## config.mk

```make
export PLATFORM = asap7
export DESIGN_NAME = rr_bus_arbiter
export DESIGN_NICKNAME = d
export VERILOG_FILES = /design/src/rtl/rr_bus_arbiter_pkg.sv /design/src/rtl/rr_bus_arbiter_pick.sv /design/src/rtl/rr_bus_arbiter.sv
export SDC_FILE = /design/constraint.sdc
export NUM_CORES = 1
export LEC_CHECK = 0
export BUFFER_PORTS_ARGS = -buffer_cell BUFx4_ASAP7_75t_R
export CAP_MARGIN = 10
export CORE_ASPECT_RATIO = 0.5
export CORE_MARGIN = 3
export CORE_UTILIZATION = 48
export CORNER = BC
export DETAILED_ROUTE_END_ITERATION = 6
export PLACE_DENSITY = 0.85
export SLEW_MARGIN = 20
export SYNTH_ARGS = -nofsm -noshare
export SYNTH_HDL_FRONTEND = slang
export SYNTH_SLANG_ARGS = --single-unit
```

## constraint.sdc

```tcl
# times in ps, capacitances in fF
create_clock -name clk -period 480 [get_ports clk]
set_clock_uncertainty 5 [all_clocks]
set_input_delay 48 -clock clk [delete_from_list [all_inputs] [get_ports clk]]
set_output_delay 48 -clock clk [all_outputs]
set_load 5 [all_outputs]
```

## src/rtl/rr_bus_arbiter_pkg.sv

```systemverilog
// Shared definitions for the round-robin bus arbiter: arbitration states,
// stall counter width and a constant-foldable ceil(log2) helper.
package rr_bus_arbiter_pkg;

    typedef enum logic [1:0] {
        ST_IDLE    = 2'd0,
        ST_OWNED   = 2'd1,
        ST_PENALTY = 2'd2
    } arb_state_t;

    localparam int unsigned CNT_W = 16;

    function automatic int unsigned clog2(input int unsigned value);
        int unsigned result;
        result = 0;
        while ((32'd1 << result) < value) result++;
        return result;
    endfunction

endpackage

```

## src/rtl/rr_bus_arbiter_pick.sv

```systemverilog
// Combinational round-robin priority encoder: first set bit of req found by
// searching upward from ptr and wrapping modulo N.
module rr_pick
    import rr_bus_arbiter_pkg::*;
#(
    parameter int unsigned N = 8
) (
    input  logic [N-1:0]        req,
    input  logic [clog2(N)-1:0] ptr,
    output logic                valid,
    output logic [clog2(N)-1:0] index
);
    localparam int unsigned IW = clog2(N);

    always_comb begin : search
        int unsigned cand;
        valid = 1'b0;
        index = '0;
        cand  = 0;
        // Walk from the farthest offset back toward ptr so the nearest requester is written last.
        for (int unsigned i = N; i > 0; i--) begin
            cand = 32'(ptr) + i - 1;
            if (cand >= N) cand = cand - N;
            if (req[IW'(cand)]) begin
                valid = 1'b1;
                index = IW'(cand);
            end
        end
    end

endmodule

```

## src/rtl/rr_bus_arbiter.sv

```systemverilog
// Round-robin bus arbiter with zero-bubble handover, per-client master mux,
// stall timeout with error pulse, and masking of timed-out clients.
module rr_bus_arbiter
    import rr_bus_arbiter_pkg::*;
#(
    parameter int unsigned NCLIENTS = 8,
    parameter int unsigned AW       = 32,
    parameter int unsigned DW       = 32,
    parameter int unsigned TIMEOUT  = 255
) (
    input  logic                       clk,
    input  logic                       Nrst,
    input  logic [NCLIENTS-1:0]        bus_req,
    output logic [NCLIENTS-1:0]        bus_ack,
    input  logic [NCLIENTS*AW-1:0]     c_addr,
    input  logic [NCLIENTS*DW-1:0]     c_wdata,
    input  logic [NCLIENTS-1:0]        c_rd,
    input  logic [NCLIENTS-1:0]        c_wr,
    output logic [AW-1:0]              bus_addr,
    output logic [DW-1:0]              bus_wdata,
    output logic                       bus_rd,
    output logic                       bus_wr,
    input  logic                       bus_ready,
    output logic [clog2(NCLIENTS)-1:0] bus_owner,
    output logic                       bus_busy,
    output logic [NCLIENTS-1:0]        bus_err
);
    localparam int unsigned      IW     = clog2(NCLIENTS);
    localparam logic [CNT_W-1:0] TO_VAL = CNT_W'(TIMEOUT);

    arb_state_t          state, state_n;
    logic [NCLIENTS-1:0] ack_n, err_n, mask, mask_n, elig;
    logic [IW-1:0]       owner_n, ptr, ptr_n, win_idx;
    logic [CNT_W-1:0]    stall_cnt, stall_cnt_n, stall_inc;
    logic                win_valid, own_req, stall, timeout, rearb;

    assign bus_busy  = |bus_ack;
    assign own_req   = bus_req[bus_owner];
    assign stall     = bus_busy && (bus_rd || bus_wr) && !bus_ready;
    assign stall_inc = stall_cnt + CNT_W'(1);
    assign timeout   = (state == ST_OWNED) && stall && (stall_inc == TO_VAL);
    assign rearb     = (state != ST_OWNED) || timeout || !own_req;
    // A timing-out owner must not win the re-arbitration on its own timeout edge.
    assign elig      = bus_req & ~mask & ~(timeout ? bus_ack : '0);

    rr_pick #(.N(NCLIENTS)) u_pick (
        .req   (elig),
        .ptr   (ptr),
        .valid (win_valid),
        .index (win_idx)
    );

    always_comb begin
        state_n     = state;
        ack_n       = bus_ack;
        owner_n     = bus_owner;
        ptr_n       = ptr;
        err_n       = '0;
        mask_n      = mask & bus_req;
        stall_cnt_n = stall ? stall_inc : '0;
        if (timeout) begin
            err_n = bus_ack;
            if (own_req) mask_n = mask_n | bus_ack;
        end
        if (rearb) begin
            stall_cnt_n = '0;
            if (win_valid) begin
                state_n          = ST_OWNED;
                ack_n            = '0;
                ack_n[win_idx]   = 1'b1;
                owner_n          = win_idx;
                ptr_n            = (win_idx == IW'(NCLIENTS - 1)) ? '0 : win_idx + 1'b1;
            end else begin
                state_n = (|mask_n) ? ST_PENALTY : ST_IDLE;
                ack_n   = '0;
                owner_n = '0;
            end
        end
    end

    always_ff @(posedge clk or negedge Nrst) begin
        if (!Nrst) begin
            state     <= ST_IDLE;
            bus_ack   <= '0;
            bus_owner <= '0;
            ptr       <= '0;
            mask      <= '0;
            stall_cnt <= '0;
            bus_err   <= '0;
        end else begin
            state     <= state_n;
            bus_ack   <= ack_n;
            bus_owner <= owner_n;
            ptr       <= ptr_n;
            mask      <= mask_n;
            stall_cnt <= stall_cnt_n;
            bus_err   <= err_n;
        end
    end

    always_comb begin
        bus_addr  = '0;
        bus_wdata = '0;
        bus_rd    = 1'b0;
        bus_wr    = 1'b0;
        if (bus_busy) begin
            bus_addr  = c_addr[32'(bus_owner) * AW +: AW];
            bus_wdata = c_wdata[32'(bus_owner) * DW +: DW];
            bus_rd    = c_rd[bus_owner];
            bus_wr    = c_wr[bus_owner];
        end
    end

endmodule
```

Word level (Yosys, flattened, before mapping)
Cells that the tools add are included.
{"block": "op_classes", "add_sub_neg": 26, "n_lt_le_gt_ge": 19, "n_eq_ne": 4, "shifts": 2, "muxes": 62, "bitwise": 6, "n_reduce_logical": 13}
{"cell": "$shiftx A256 B9 Y32", "n": 2}
{"cell": "$ge A32 B4 Y1 const B", "n": 8}
{"cell": "$mux W32", "n": 2}
{"cell": "$mux W3", "n": 18}
{"cell": "$lt A3 B4 Y1 const B", "n": 10}
{"cell": "$sub A4 B1 Y5 const B", "n": 7}
{"cell": "$bmux W1 S3", "n": 11}
{"cell": "$mux W16", "n": 2}
{"cell": "$mux W8", "n": 4}
{"cell": "$and A8 B8 Y8", "n": 3}
{"cell": "$sub A3 B1 Y3 const B", "n": 8}
{"cell": "$mux W1", "n": 22}
{"cell": "$add A16 B1 Y16 const B", "n": 1}
{"cell": "$add A3 B3 Y4 const B", "n": 4}
{"cell": "$eq A16 B8 Y1 const B", "n": 1}
{"cell": "$not A8 Y8", "n": 2}
{"cell": "$reduce_or A8 Y1", "n": 2}
{"cell": "$add A3 B2 Y4 const B", "n": 2}
{"cell": "$or A8 B8 Y8", "n": 1}
{"cell": "$sub A5 B1 Y6 const B", "n": 1}
{"cell": "$add A3 B4 Y5 const B", "n": 1}
{"cell": "$logic_and A1 B1 Y1", "n": 5}
{"cell": "$add A3 B1 Y4 const B", "n": 1}
{"cell": "$mux W2", "n": 2}
{"cell": "9 further kinds", "n": 12}
{"block": "word_totals", "regBits": 48, "input_bits": 539, "output_inout_bits": 86, "wordCells": 139}

Logic depth before layout (Yosys ltp)
Gate-level depths: netlist of run 1.
{"block": "depth", "word_depth": 26, "mapped_depth": 15, "mapped_depth_nobuf": 12}

Modules after synthesis
From an unflattened synthesis of run 1, not the netlist that was laid out.
{"block": "hier_totals", "hier_cells": 1425, "area_unflattened_um2": 142.505}
{"module": "rr_bus_arbiter", "instances": 1, "cells_each": 1296, "area_per_inst_um2": 128.304, "seq_area_each_um2": 18.196}
{"module": "rr_pick", "instances": 1, "cells_each": 129, "area_per_inst_um2": 14.201, "seq_area_each_um2": 0.000}

Worst setup path after synthesis of run 1
No wires, ideal clock.
{"block": "synth_path", "path_kind": "register -> register", "start": "reg stall_cnt[1]", "end": "reg ptr[2]", "setup_time_ps": 14.9, "arrival_time_ps": 407.0, "required_ps": 460.1, "setup_slack_ps": 53.1, "stages_incl_launch_ff": 14, "path_buffers": 1, "period_less_slack_ps": 426.9, "cell_sequence": "DFFASRHQNx1 -> OR5x2 -> OR3x2 -> OR3x1 -> BUFx6f -> AO21x1 -> OR4x1 -> AO221x1 -> OA211x2 -> OR4x1 -> OA221x2 -> OR3x2 -> AOI22x1 -> OA222x2"}
{"block": "synth_between", "elab_chain_len": 18, "word_cells_on_any_way": 44, "cone_classes": "add/sub (2); eq/ne (2); mux (34); bitwise (2); reduce/logical (4)"}
{"item": "start: declaration", "line_no": "rr_bus_arbiter.sv:34", "source": "logic [CNT_W-1:0] stall_cnt, stall_cnt_n, stall_inc;"}
{"item": "start signal: assignment", "line_no": "rr_bus_arbiter.sv:96", "source": "stall_cnt <= stall_cnt_n;"}
{"item": "$add A16 B1 Y16 (*)", "line_no": "rr_bus_arbiter.sv:40", "source": "assign stall_inc = stall_cnt + CNT_W'(1);"}
{"item": "$eq A16 B8 Y1 (*)", "line_no": "rr_bus_arbiter.sv:41", "source": "assign timeout = (state == ST_OWNED) && stall && (stall_inc == TO_VAL);"}
{"item": "$logic_and A1 B1 Y1 (*)", "line_no": "rr_bus_arbiter.sv:41"}
{"item": "$mux W8", "line_no": "rr_bus_arbiter.sv:44", "source": "assign elig = bus_req & ~mask & ~(timeout ? bus_ack : '0);"}
{"item": "$not A8 Y8", "line_no": "rr_bus_arbiter.sv:44"}
{"item": "$and A8 B8 Y8", "line_no": "rr_bus_arbiter.sv:44"}
{"item": "$bmux W1 S3", "line_no": "rr_bus_arbiter_pick.sv:24", "source": "if (req[IW'(cand)]) begin"}
{"item": "$mux W1 (implied by the code)", "line_no": "rr_bus_arbiter_pick.sv:24"}
{"item": "$mux W3 (8 in a row)", "line_no": "rr_bus_arbiter_pick.sv:24"}
{"item": "$add A3 B1 Y3 or $eq A3 B3 Y1 (tied branches)", "line_no": "rr_bus_arbiter.sv:72", "source": "ptr_n = (win_idx == IW'(NCLIENTS - 1)) ? '0 : win_idx + 1'b1;"}
{"item": "$mux W3", "line_no": "rr_bus_arbiter.sv:72"}
{"item": "end signal: assignment", "line_no": "rr_bus_arbiter.sv:94", "source": "ptr <= ptr_n;"}
{"item": "end: declaration", "line_no": "rr_bus_arbiter.sv:33", "source": "logic [IW-1:0] owner_n, ptr, ptr_n, win_idx;"}
Mark *: on every way between the ends. The rest lies on a longest branch, timed or not. The select of a mux whose other input is x is not followed.
A chain may end at the register's enable or synchronous reset.

Worst setup path in the final report of run 1
{"block": "layout_path", "start": "reg bus_owner[1]", "end": "out bus_addr[1]"}
{"block": "layout_between", "elab_chain_len": 2}
{"item": "start: declaration", "line_no": "rr_bus_arbiter.sv:24", "source": "output logic [clog2(NCLIENTS)-1:0] bus_owner,"}
{"item": "start signal: assignment", "line_no": "rr_bus_arbiter.sv:93", "source": "bus_owner <= owner_n;"}
{"item": "$shiftx A256 B9 Y32", "line_no": "rr_bus_arbiter.sv:107", "source": "bus_addr = c_addr[32'(bus_owner) * AW +: AW];"}
{"item": "$mux W32", "line_no": "rr_bus_arbiter.sv:106", "source": "if (bus_busy) begin"}
{"item": "end: declaration", "line_no": "rr_bus_arbiter.sv:19", "source": "output logic [AW-1:0] bus_addr,"}
No other way between the ends.

==> metrics, run 1 <==
result of the run completed; Post-Syn Instances 1459; sequential-to-total area share from yosys stat ~13%; wire per inst 3.49 um; height of the die between 15 and 20 um; non-filler cells, final between 2000 and 2500; vias in the first global route 14227; Inserted Clock Buffers 5; pwr dens approximately 19000 nW/um^2; slowest library cell on the worst path DFFASRHQNx1; Synthesis Warnings 1; Power Internal approximately 2000 uW; Crit path top cell by count BUFx6f; Critical Path Max Stage Delay 63 ps; Crit path max-delay family buffers and inverters; Util after Layout 70.8%; Post CTS Setup Buffer Count 0; HPWL after detailed placement between 6000 and 7000 um; Clk Latency, worst-skew pair 38 ps; CTS tree done; crit path DAT a little over 400 ps; H-tree depth 2; DR WL M4 approximately 1400 um; share of cells above drive strength 1 48.8%; first-pass GRT wire length approximately 9900 um; CTS hold repair buffers 0; final setup fails 0; total die area 549 um^2; Worst Tran Pin Value 301 ps; dpl cell area ~200 um^2; Seq pwr share just over 4%; Total GRT Usage ~15%; clock sinks 48; critical-path maximum fanout 122; Area Growth Syn to Fin 44.1%; Max Cap Viol 0; cell taking the most area after synthesis OA211x2; Final period util between 90% and 100%; I/O pins approximately 630; RSZ-0062 raised after global routing no; wl on M2 about 1800 um; mapped cell area about 140 um^2; floorplan row count 44; most frequent cell after synthesis INVx1; largest net degree at the start of global routing between 100 and 150; CP Class register to primary output; register bit total from synthesis 48; DRC Markers 0; post-CTS sizing 0; Worst VDD drop slightly above 0.009 V; grt ovf 0; P_sw approximately 2000 uW; clock share of power under 10%; worst reg2reg setup slack around 23 ps; ANT cells 0; synth top area cells OA211x2 23%, NAND2x1 18%, DFFASRHQNx1 13%, INVx1 9.4%, OR3x1 8.4%; Peak Freq 2.15 GHz; Critical Path RT between 400 and 500 ps; M3 wire length 2820 um; setup TNS 0 ps; Final Net Count about 2600; worst-path cell chain BUFx6f -> BUFx6f -> NAND2x1 -> OA211x2 -> OR3x1 -> AOI21x1 -> BUFx4; crit path launch type register; count of cell types in the netlist 42; drt first-iter violations 603; Vias/cell 7.95; placed insts 2114; Buffers & Inverters on Critical Path 3; Sw Ratio approximately half; Pleak about 0.13 uW; Vias 16857; Detail Route Antenna Nets 0; worst min path class input port to async pin; Avg Synthesized Cell Area slightly below 0.1 um^2; most common library cells after synthesis 305 x INVx1, 291 x NAND2x1, 274 x OA211x2, 136 x OR3x1, 120 x BUFx2; Die Width between 30 and 40 um; gpl congestion ~0.64; # port buffers 624; share of the synthesized area in the top cell type a little under a quarter; top_reg_cell synth DFFASRHQNx1; Post-synth ARST share 100%; Combinational Power Share between 90% and 100%; initial core utilization around 49%; CP Capture Type primary output; Finished Cell Area ~200 um^2; Post-Route WL ~7400 um; router iterations before antenna repair 4; CTS max path bufs 2; Rel. slew slack ~5.9%; clock transition at the registers of the reported paths roughly 15 ps; clk root buf BUFx8; Placeable Area a little under 300 um^2; Total Power 3950 uW; Final Max Tran Viols 0; Final min period approximately 470 ps; Hold Vio Cnt, Final 0
[final timing paths]
path                              start           to  cells after the start
setup / recovery           bus_owner[1]  bus_addr[1]                      7
hold / removal                     Nrst   bus_err[0]                      1
setup reg to reg           stall_cnt[2]       ptr[2]                     12
hold reg to reg                 mask[6]      mask[6]                      1
max in group asynchronous          Nrst       ptr[2]                      1
min in group clk             bus_req[0]      mask[0]                      3
[cells by family after synthesis]
kind of cell / count (synthesis) / synth area share (%)
xor+xnor: 4 / 0.453
buf+inv: 427 / 15.8
other cells: 1 / 0.0309
compound gates: 433 / 36.4
simple gates: 546 / 34.4
flops: 48 / 12.9
[layout by cell type, fill, tap and decap left out, types with 5 or more instances in the layout]
master         n
NOR2x1        13
AO21x1        17
OA211x2      274
AOI22x1        7
BUFx6f         6
BUFx8          6
AND2x2        18
OR5x1          7
AO22x1         9
OR3x1        136
NAND2x1      291
OA21x2        10
AO221x1        7
DFFASRHQNx1   48
OR4x1         16
TIEHIx1       48
BUFx4        624
OAI21x1        5
INVx1        303
AND3x1        32
BUFx3         12
OAI22x1        8
AO32x1        14
AOI21x1       68
OR2x2         17
[registers in the layout, summed over array words and instances (netlist names)]
signal,count
stall_cnt,16
bus_err,8
bus_ack,8
bus_owner,3
state,2
mask,8
ptr,3
[stage by stage]
| step | hold WS [ps] | setup slack, ps |
|---|---|---|
| after detailed placement | 36.6 | 31.9 |
| after CTS | 18.3 | 28.2 |
| after floorplan | 26.1 | 53.1 |
| final | 15.2 | 15.0 |
| after global placement | 35.9 | 35.9 |
| after global routing | 17.0 | 16.9 |
[layer usage]
metal  global-route usage [%]  vias to the layer above  part of all wire, %
M1                          -                     6085                    -
M2                       25.6                     8387                   25
M3                       25.4                     1783                   38
M4                       10.5                      596                   19
M5                       14.7                        6                   18
M6                          0                        0                0.054
M7                          0                        -                    0
[power by group through the flow]
stage | clock (uW) | sequential [uW] | combinational (uW)
finish | 110 | 164 | 3680
global route | 114 | 165 | 3750
CTS | 110 | 163 | 3580
detailed placement | 0 | 166 | 3570
global placement | 0 | 166 | 3560
floorplan | 0 | 148 | 2810
[area by class of cell]
class	count	area, um^2
clock buffers	6	1.05
clock inverters	1	0.102
fillers	1778	84.1
inverters	305	13.4
multi-input cells	983	101
flip-flops and latches	48	18.2
well taps	88	2.57
tie cells	48	2.10
repair buffers	642	65.6
(Power assumes the default switching activity.)
==> run 2, diff against run 1 <==
--- a/config.mk
+++ b/config.mk
@@ -7,7 +7,6 @@
 export LEC_CHECK = 0
 export BUFFER_PORTS_ARGS = -buffer_cell BUFx4_ASAP7_75t_R
 export CAP_MARGIN = 10
-export CORE_ASPECT_RATIO = 0.5
 export CORE_MARGIN = 3
 export CORE_UTILIZATION = 48
 export CORNER = BC
==> run 2 against run 1 <==
Against the previous run: the run now ends with max-slew violations, negative setup slack unresolved; global-route usage rose by 1.1 points; cell count rose by 1.7%; final area rose by 0.42%; critical path depth did not move; combinational power barely moved; register-to-register slack got worse by 6 ps; largest power group unchanged.
==> metrics, run 2 (synthesized netlist as in run 1, its figures left out) <==
Post-Route WL 7760 um; Vias 17028; clock sinks 48; first-pass GRT wire length just over 10000 um; CP Class register to primary output; Final period util 104%; DRC Markers 0; gpl congestion around 0.69; Final WS setup -21.0 ps; H-tree depth 2; pre-CTS setup slack around 31 ps; setup TNS -172 ps; Worst Tran Pin Value approximately 320 ps; CP Capture Type primary output; leading cell type in the layout, fill and taps excluded BUFx4; router iterations before antenna repair 4; multi-input logic area 101 um^2; crit path launch type register; worst reg2reg setup slack ~17 ps; CTS tree done; Clk Latency, worst-skew pair between 40 and 50 ps; result of the run finished, violations left; Final min period about 500 ps; DR WL M4 ~1800 um; Final Net Count around 2600; failing checks max-slew violations, negative setup slack; drt first-iter violations 530; share of cells above drive strength 1 roughly half; max reg flops 16; Detail Route Antenna Nets 0; wire per inst roughly 3.6 um; Area Growth Syn to Fin 44.7%; I/O pins about 630; Critical Path RT around 430 ps; Reg with most FFs stall_cnt; height of the die 23.2 um; Pleak 0.129 uW; Max Cap Viol 0; Final Max Tran Viols 6; Hold Vio Cnt, Final 0; # port buffers between 600 and 700; post-CTS sizing 0; largest net degree at the start of global routing approximately 120; Die Width between 20 and 25 um; Peak Freq 2.00 GHz; initial core utilization around half; floorplan row count 62; pwr dens between 15000 and 20000 nW/um^2; grt ovf 0; HPWL after detailed placement ~6600 um; wl on M2 just under 2000 um; leading cell types in the layout, fill and taps excluded 629 x BUFx4, 303 x INVx1, 291 x NAND2x1; final setup fails 13; CTS hold repair buffers 0; Placeable Area between 200 and 300 um^2; filler cell count 1688; M3 wire length slightly above 3000 um; Worst VDD drop 0.00975 V; Total GRT Usage about 16%; Reg area approximately 18 um^2; total die area approximately 540 um^2; ANT cells 0; clock transition at the registers of the reported paths roughly 24 ps; crit path DAT 448 ps; worst min path class input port to async pin; Inserted Clock Buffers 5; vias in the first global route about 14000; Rel. slew slack -0.974%; CTS max path bufs 2; RSZ-0062 raised after global routing no; Post CTS Setup Buffer Count 0; Vias/cell slightly below 8; clk root buf BUFx4; critical-path maximum fanout 123
## run 2: final cells by class
cell class	instances	area share (%)
Sequential cell	48	8.89
Multi-Input combinational cell	983	49.3
Inverter	305	6.53
Clock inverter	3	0.249
Clock buffer	5	0.249
Tie cell	48	1.03
Tap cell	124	1.77
Timing Repair Buffer	642	32.0
## run 2: per-stage QoR
| step | hold slack, ps | utilization, % | std cells | total power, uW | instance area [um^2] |
|---|---|---|---|---|---|
| finish | 8.66 | 71.5 | 2158 | 3960 | 205 |
| global route | 7.11 | 71.5 | 2158 | 4030 | 205 |
| CTS | 10.8 | 71.5 | 2158 | 3840 | 205 |
| detailed placement | 36.9 | 71.1 | 2150 | 3750 | 204 |
| global placement | 36.5 | 71.1 | 2150 | 3720 | 204 |
| floorplan | 26.1 | - | 1506 | 2950 | 144 |
## run 2: critical path, stage by stage (launching register included)
cell,delay [ps]
DFFASRHQNx1,60
BUFx6f,41
BUFx6f,45
NAND2x1,43
OA211x2,26
OR3x1,17
AOI21x1,9
BUFx4,33
## run 2: path summary, 6_finish.rpt
| check | from | to | cells past startpoint |
|---|---|---|---|
| max in group asynchronous | Nrst | bus_owner[1] | 1 |
| worst min register to register | mask[1] | mask[1] | 1 |
| worst max-delay path | bus_owner[1] | bus_addr[27] | 7 |
| min in group clk | bus_req[4] | mask[4] | 3 |
| worst max register to register | stall_cnt[2] | ptr[2] | 12 |
| worst min-delay path | Nrst | mask[6] | 1 |
## run 2: where the power goes
| group | internal (uW) | switching, uW |
|---|---|---|
| logic | 1820 | 1890 |
| registers | 129 | 35.1 |
| clock network | 30.4 | 56.9 |
| total | 1980 | 1980 |
## run 2: per-layer routing
layer,share of wire (%),GRT usage [%],vias to the layer above
M4,23,15.0,475
M2,25,28.2,8582
M6,0.14,0.170,7
M7,0.026,0,-
M1,-,-,6086
M5,12,10.5,11
M3,39,27.6,1867
==> run 3, diff against run 2 <==
--- a/config.mk
+++ b/config.mk
@@ -7,11 +7,12 @@
 export LEC_CHECK = 0
 export BUFFER_PORTS_ARGS = -buffer_cell BUFx4_ASAP7_75t_R
 export CAP_MARGIN = 10
-export CORE_MARGIN = 3
-export CORE_UTILIZATION = 48
+export CORE_AREA = 1 1 20.5 20.7
 export CORNER = BC
 export DETAILED_ROUTE_END_ITERATION = 6
-export PLACE_DENSITY = 0.85
+export DIE_AREA = 0 0 21.5 21.7
+export PLACE_DENSITY = 0.69
+export REMOVE_ABC_BUFFERS = 1
 export SLEW_MARGIN = 20
 export SYNTH_ARGS = -nofsm -noshare
 export SYNTH_HDL_FRONTEND = slang
==> run 3 against run 2 <==
Against the previous run: the run now ends clean; global-route usage shrank 1.3 points; flip-flop and latch count is the same; highest routed layer unchanged; setup slack improved by 34 ps; clock power rose by 8.7%; sequential power about the same; hold slack gained 1.3 ps; via count fell by 4.9%; combinational power decreased by 2%; non-clock buffer count increased by 4; sequential share of layout area is 0.089 points lower; utilization is 17 points lower; power is 1.8% lower.
==> metrics, run 3 (synthesized netlist as in run 1, its figures left out) <==
result of the run completed; Inserted Clock Buffers 5; Critical Path Max Stage Delay 70 ps; wire per inst around 2.8 um; Power Internal a little under 2000 uW; drt first-iter violations around 470; CTS max path bufs 2; gpl congestion 0.655; worst min path class input port to async pin; I/O pins 625; Sw Ratio 50.4%; CTS hold repair buffers 0; P_sw about 2000 uW; Worst VDD drop ~0.007 V; Reg with most FFs stall_cnt; height of the die between 20 and 25 um; Detail Route Antenna Nets 0; router iterations before antenna repair 5; Hold Vio Cnt, Final 0; vias in the first global route 14814; Pleak 0.130 uW; floorplan row count slightly above 70; Post-Route WL around 6000 um; Finished Cell Area 207 um^2; clock sinks between 40 and 50; Reg2Reg Depth 12; Vias around 16000; Post CTS Setup Buffer Count 0; Final min period around 470 ps; Peak Freq 2.14 GHz; slowest library cell on the worst path DFFASRHQNx1; worst-path cell chain BUFx6f -> BUFx16f -> BUFx3 -> OA211x2 -> OR3x1 -> AOI21x1 -> BUFx4; post-CTS sizing 0; clock share of power around 2.4%; Final Max Tran Viols 0; H-tree depth 2; critical-path maximum fanout a little under 90; WHS roughly 10 ps; Final period util 97.3%; CP Class register to primary output; final setup fails 0; max reg flops 16; Seq pwr share about 4.3%; first-pass GRT wire length around 8600 um; Clk Latency, worst-skew pair roughly 45 ps; initial core utilization 37.5%; HPWL after detailed placement about 5000 um; Area Growth Syn to Fin 46.1%; RSZ-0062 raised after global routing no; Placeable Area roughly 380 um^2; crit path DAT slightly above 400 ps; crit path launch type register; leading cell types in the layout, fill and taps excluded 629 x BUFx4, 303 x INVx1, 291 x NAND2x1; Total Power 3890 uW; clock transition at the registers of the reported paths ~23 ps; CP Capture Type primary output; Worst Tran Pin Value ~260 ps; Die Width about 22 um; dpl cell area a little over 200 um^2; Total GRT Usage about 15%; ANT cells 0; largest net degree at the start of global routing roughly 140; share of cells above drive strength 1 about 50%; pwr dens between 15000 and 20000 nW/um^2; DRC Markers 0; CTS tree done; Max Cap Viol 0; Final Net Count roughly 2600; grt ovf 0; clk root buf BUFx4; Critical Path RT ~430 ps; Vias/cell 7.42; Rel. slew slack 19.3%; total die area 467 um^2; leading cell type in the layout, fill and taps excluded BUFx4; # port buffers 624; Combinational Power Share 93.3%
==> run 3: changes by cell type in the layout (fill, tap and decap cells not counted), sizes merged <==
cell     previous run  this run
BUF               647       653
CKINVDC             1         0
INV               307       306
==> run 3: power by group through the flow <==
| stage | clock network [uW] | logic (uW) | registers (uW) |
|---|---|---|---|
| 6_report | 95.0 | 3630 | 167 |
| 5_1_grt | 100 | 3730 | 169 |
| 4_1_cts | 96.9 | 3580 | 167 |
| 3_5_place_dp | 0 | 3570 | 170 |
| 3_3_place_gp | 0 | 3550 | 170 |
| 2_1_floorplan | 0 | 2520 | 305 |
==> run 3: area by class of cell <==
cell class	instances	area, um^2
fill	2207	171
multi-input combinational	983	101
timing repair buffer	646	67.1
sequential	48	18.2
inverter	305	13.4
tap	144	4.20
tie	48	2.10
clock buffer	7	0.860
clock inverter	1	0.0729
==> run 3: critical path, delay by kind of cell (launching register included) <==
family	cells	cell delay, ps
buffers and inverters	4	152
DFF	1	70
AOI/OAI and AO/OA	2	49
and+or+nand+nor	1	23
==> run 3: worst paths after layout <==
| path | startpoint | end | slack (ps) |
|---|---|---|---|
| max | bus_owner[1] | bus_wdata[7] | 13 |
| min | Nrst | bus_err[0] | 10 |
| max reg2reg | stall_cnt[2] | ptr[2] | 19 |
| min reg2reg | mask[2] | mask[2] | 38 |
| max in group asynchronous | Nrst | stall_cnt[12] | 435 |
| min in group clk | bus_req[5] | mask[5] | 16 |
==> run 3: through the flow <==
stage	instances	TNS (ps)	setup slack, ps	util [%]
floorplan	1384	-118185	-1238	-
global placement	2169	0	35.5	54.1
detailed placement	2169	0	30.1	54.1
CTS	2177	0	25.1	54.3
global route	2182	0	14.5	54.7
finish	2182	0	13.0	54.7
==> run 3: layer usage <==
layer  wire length [um]  GRT usage [%]
M2                 1670           25.9
M3                 2550           27.0
M4                  914           8.98
M5                  903           13.0
M6                    0              0
M7                    8              0
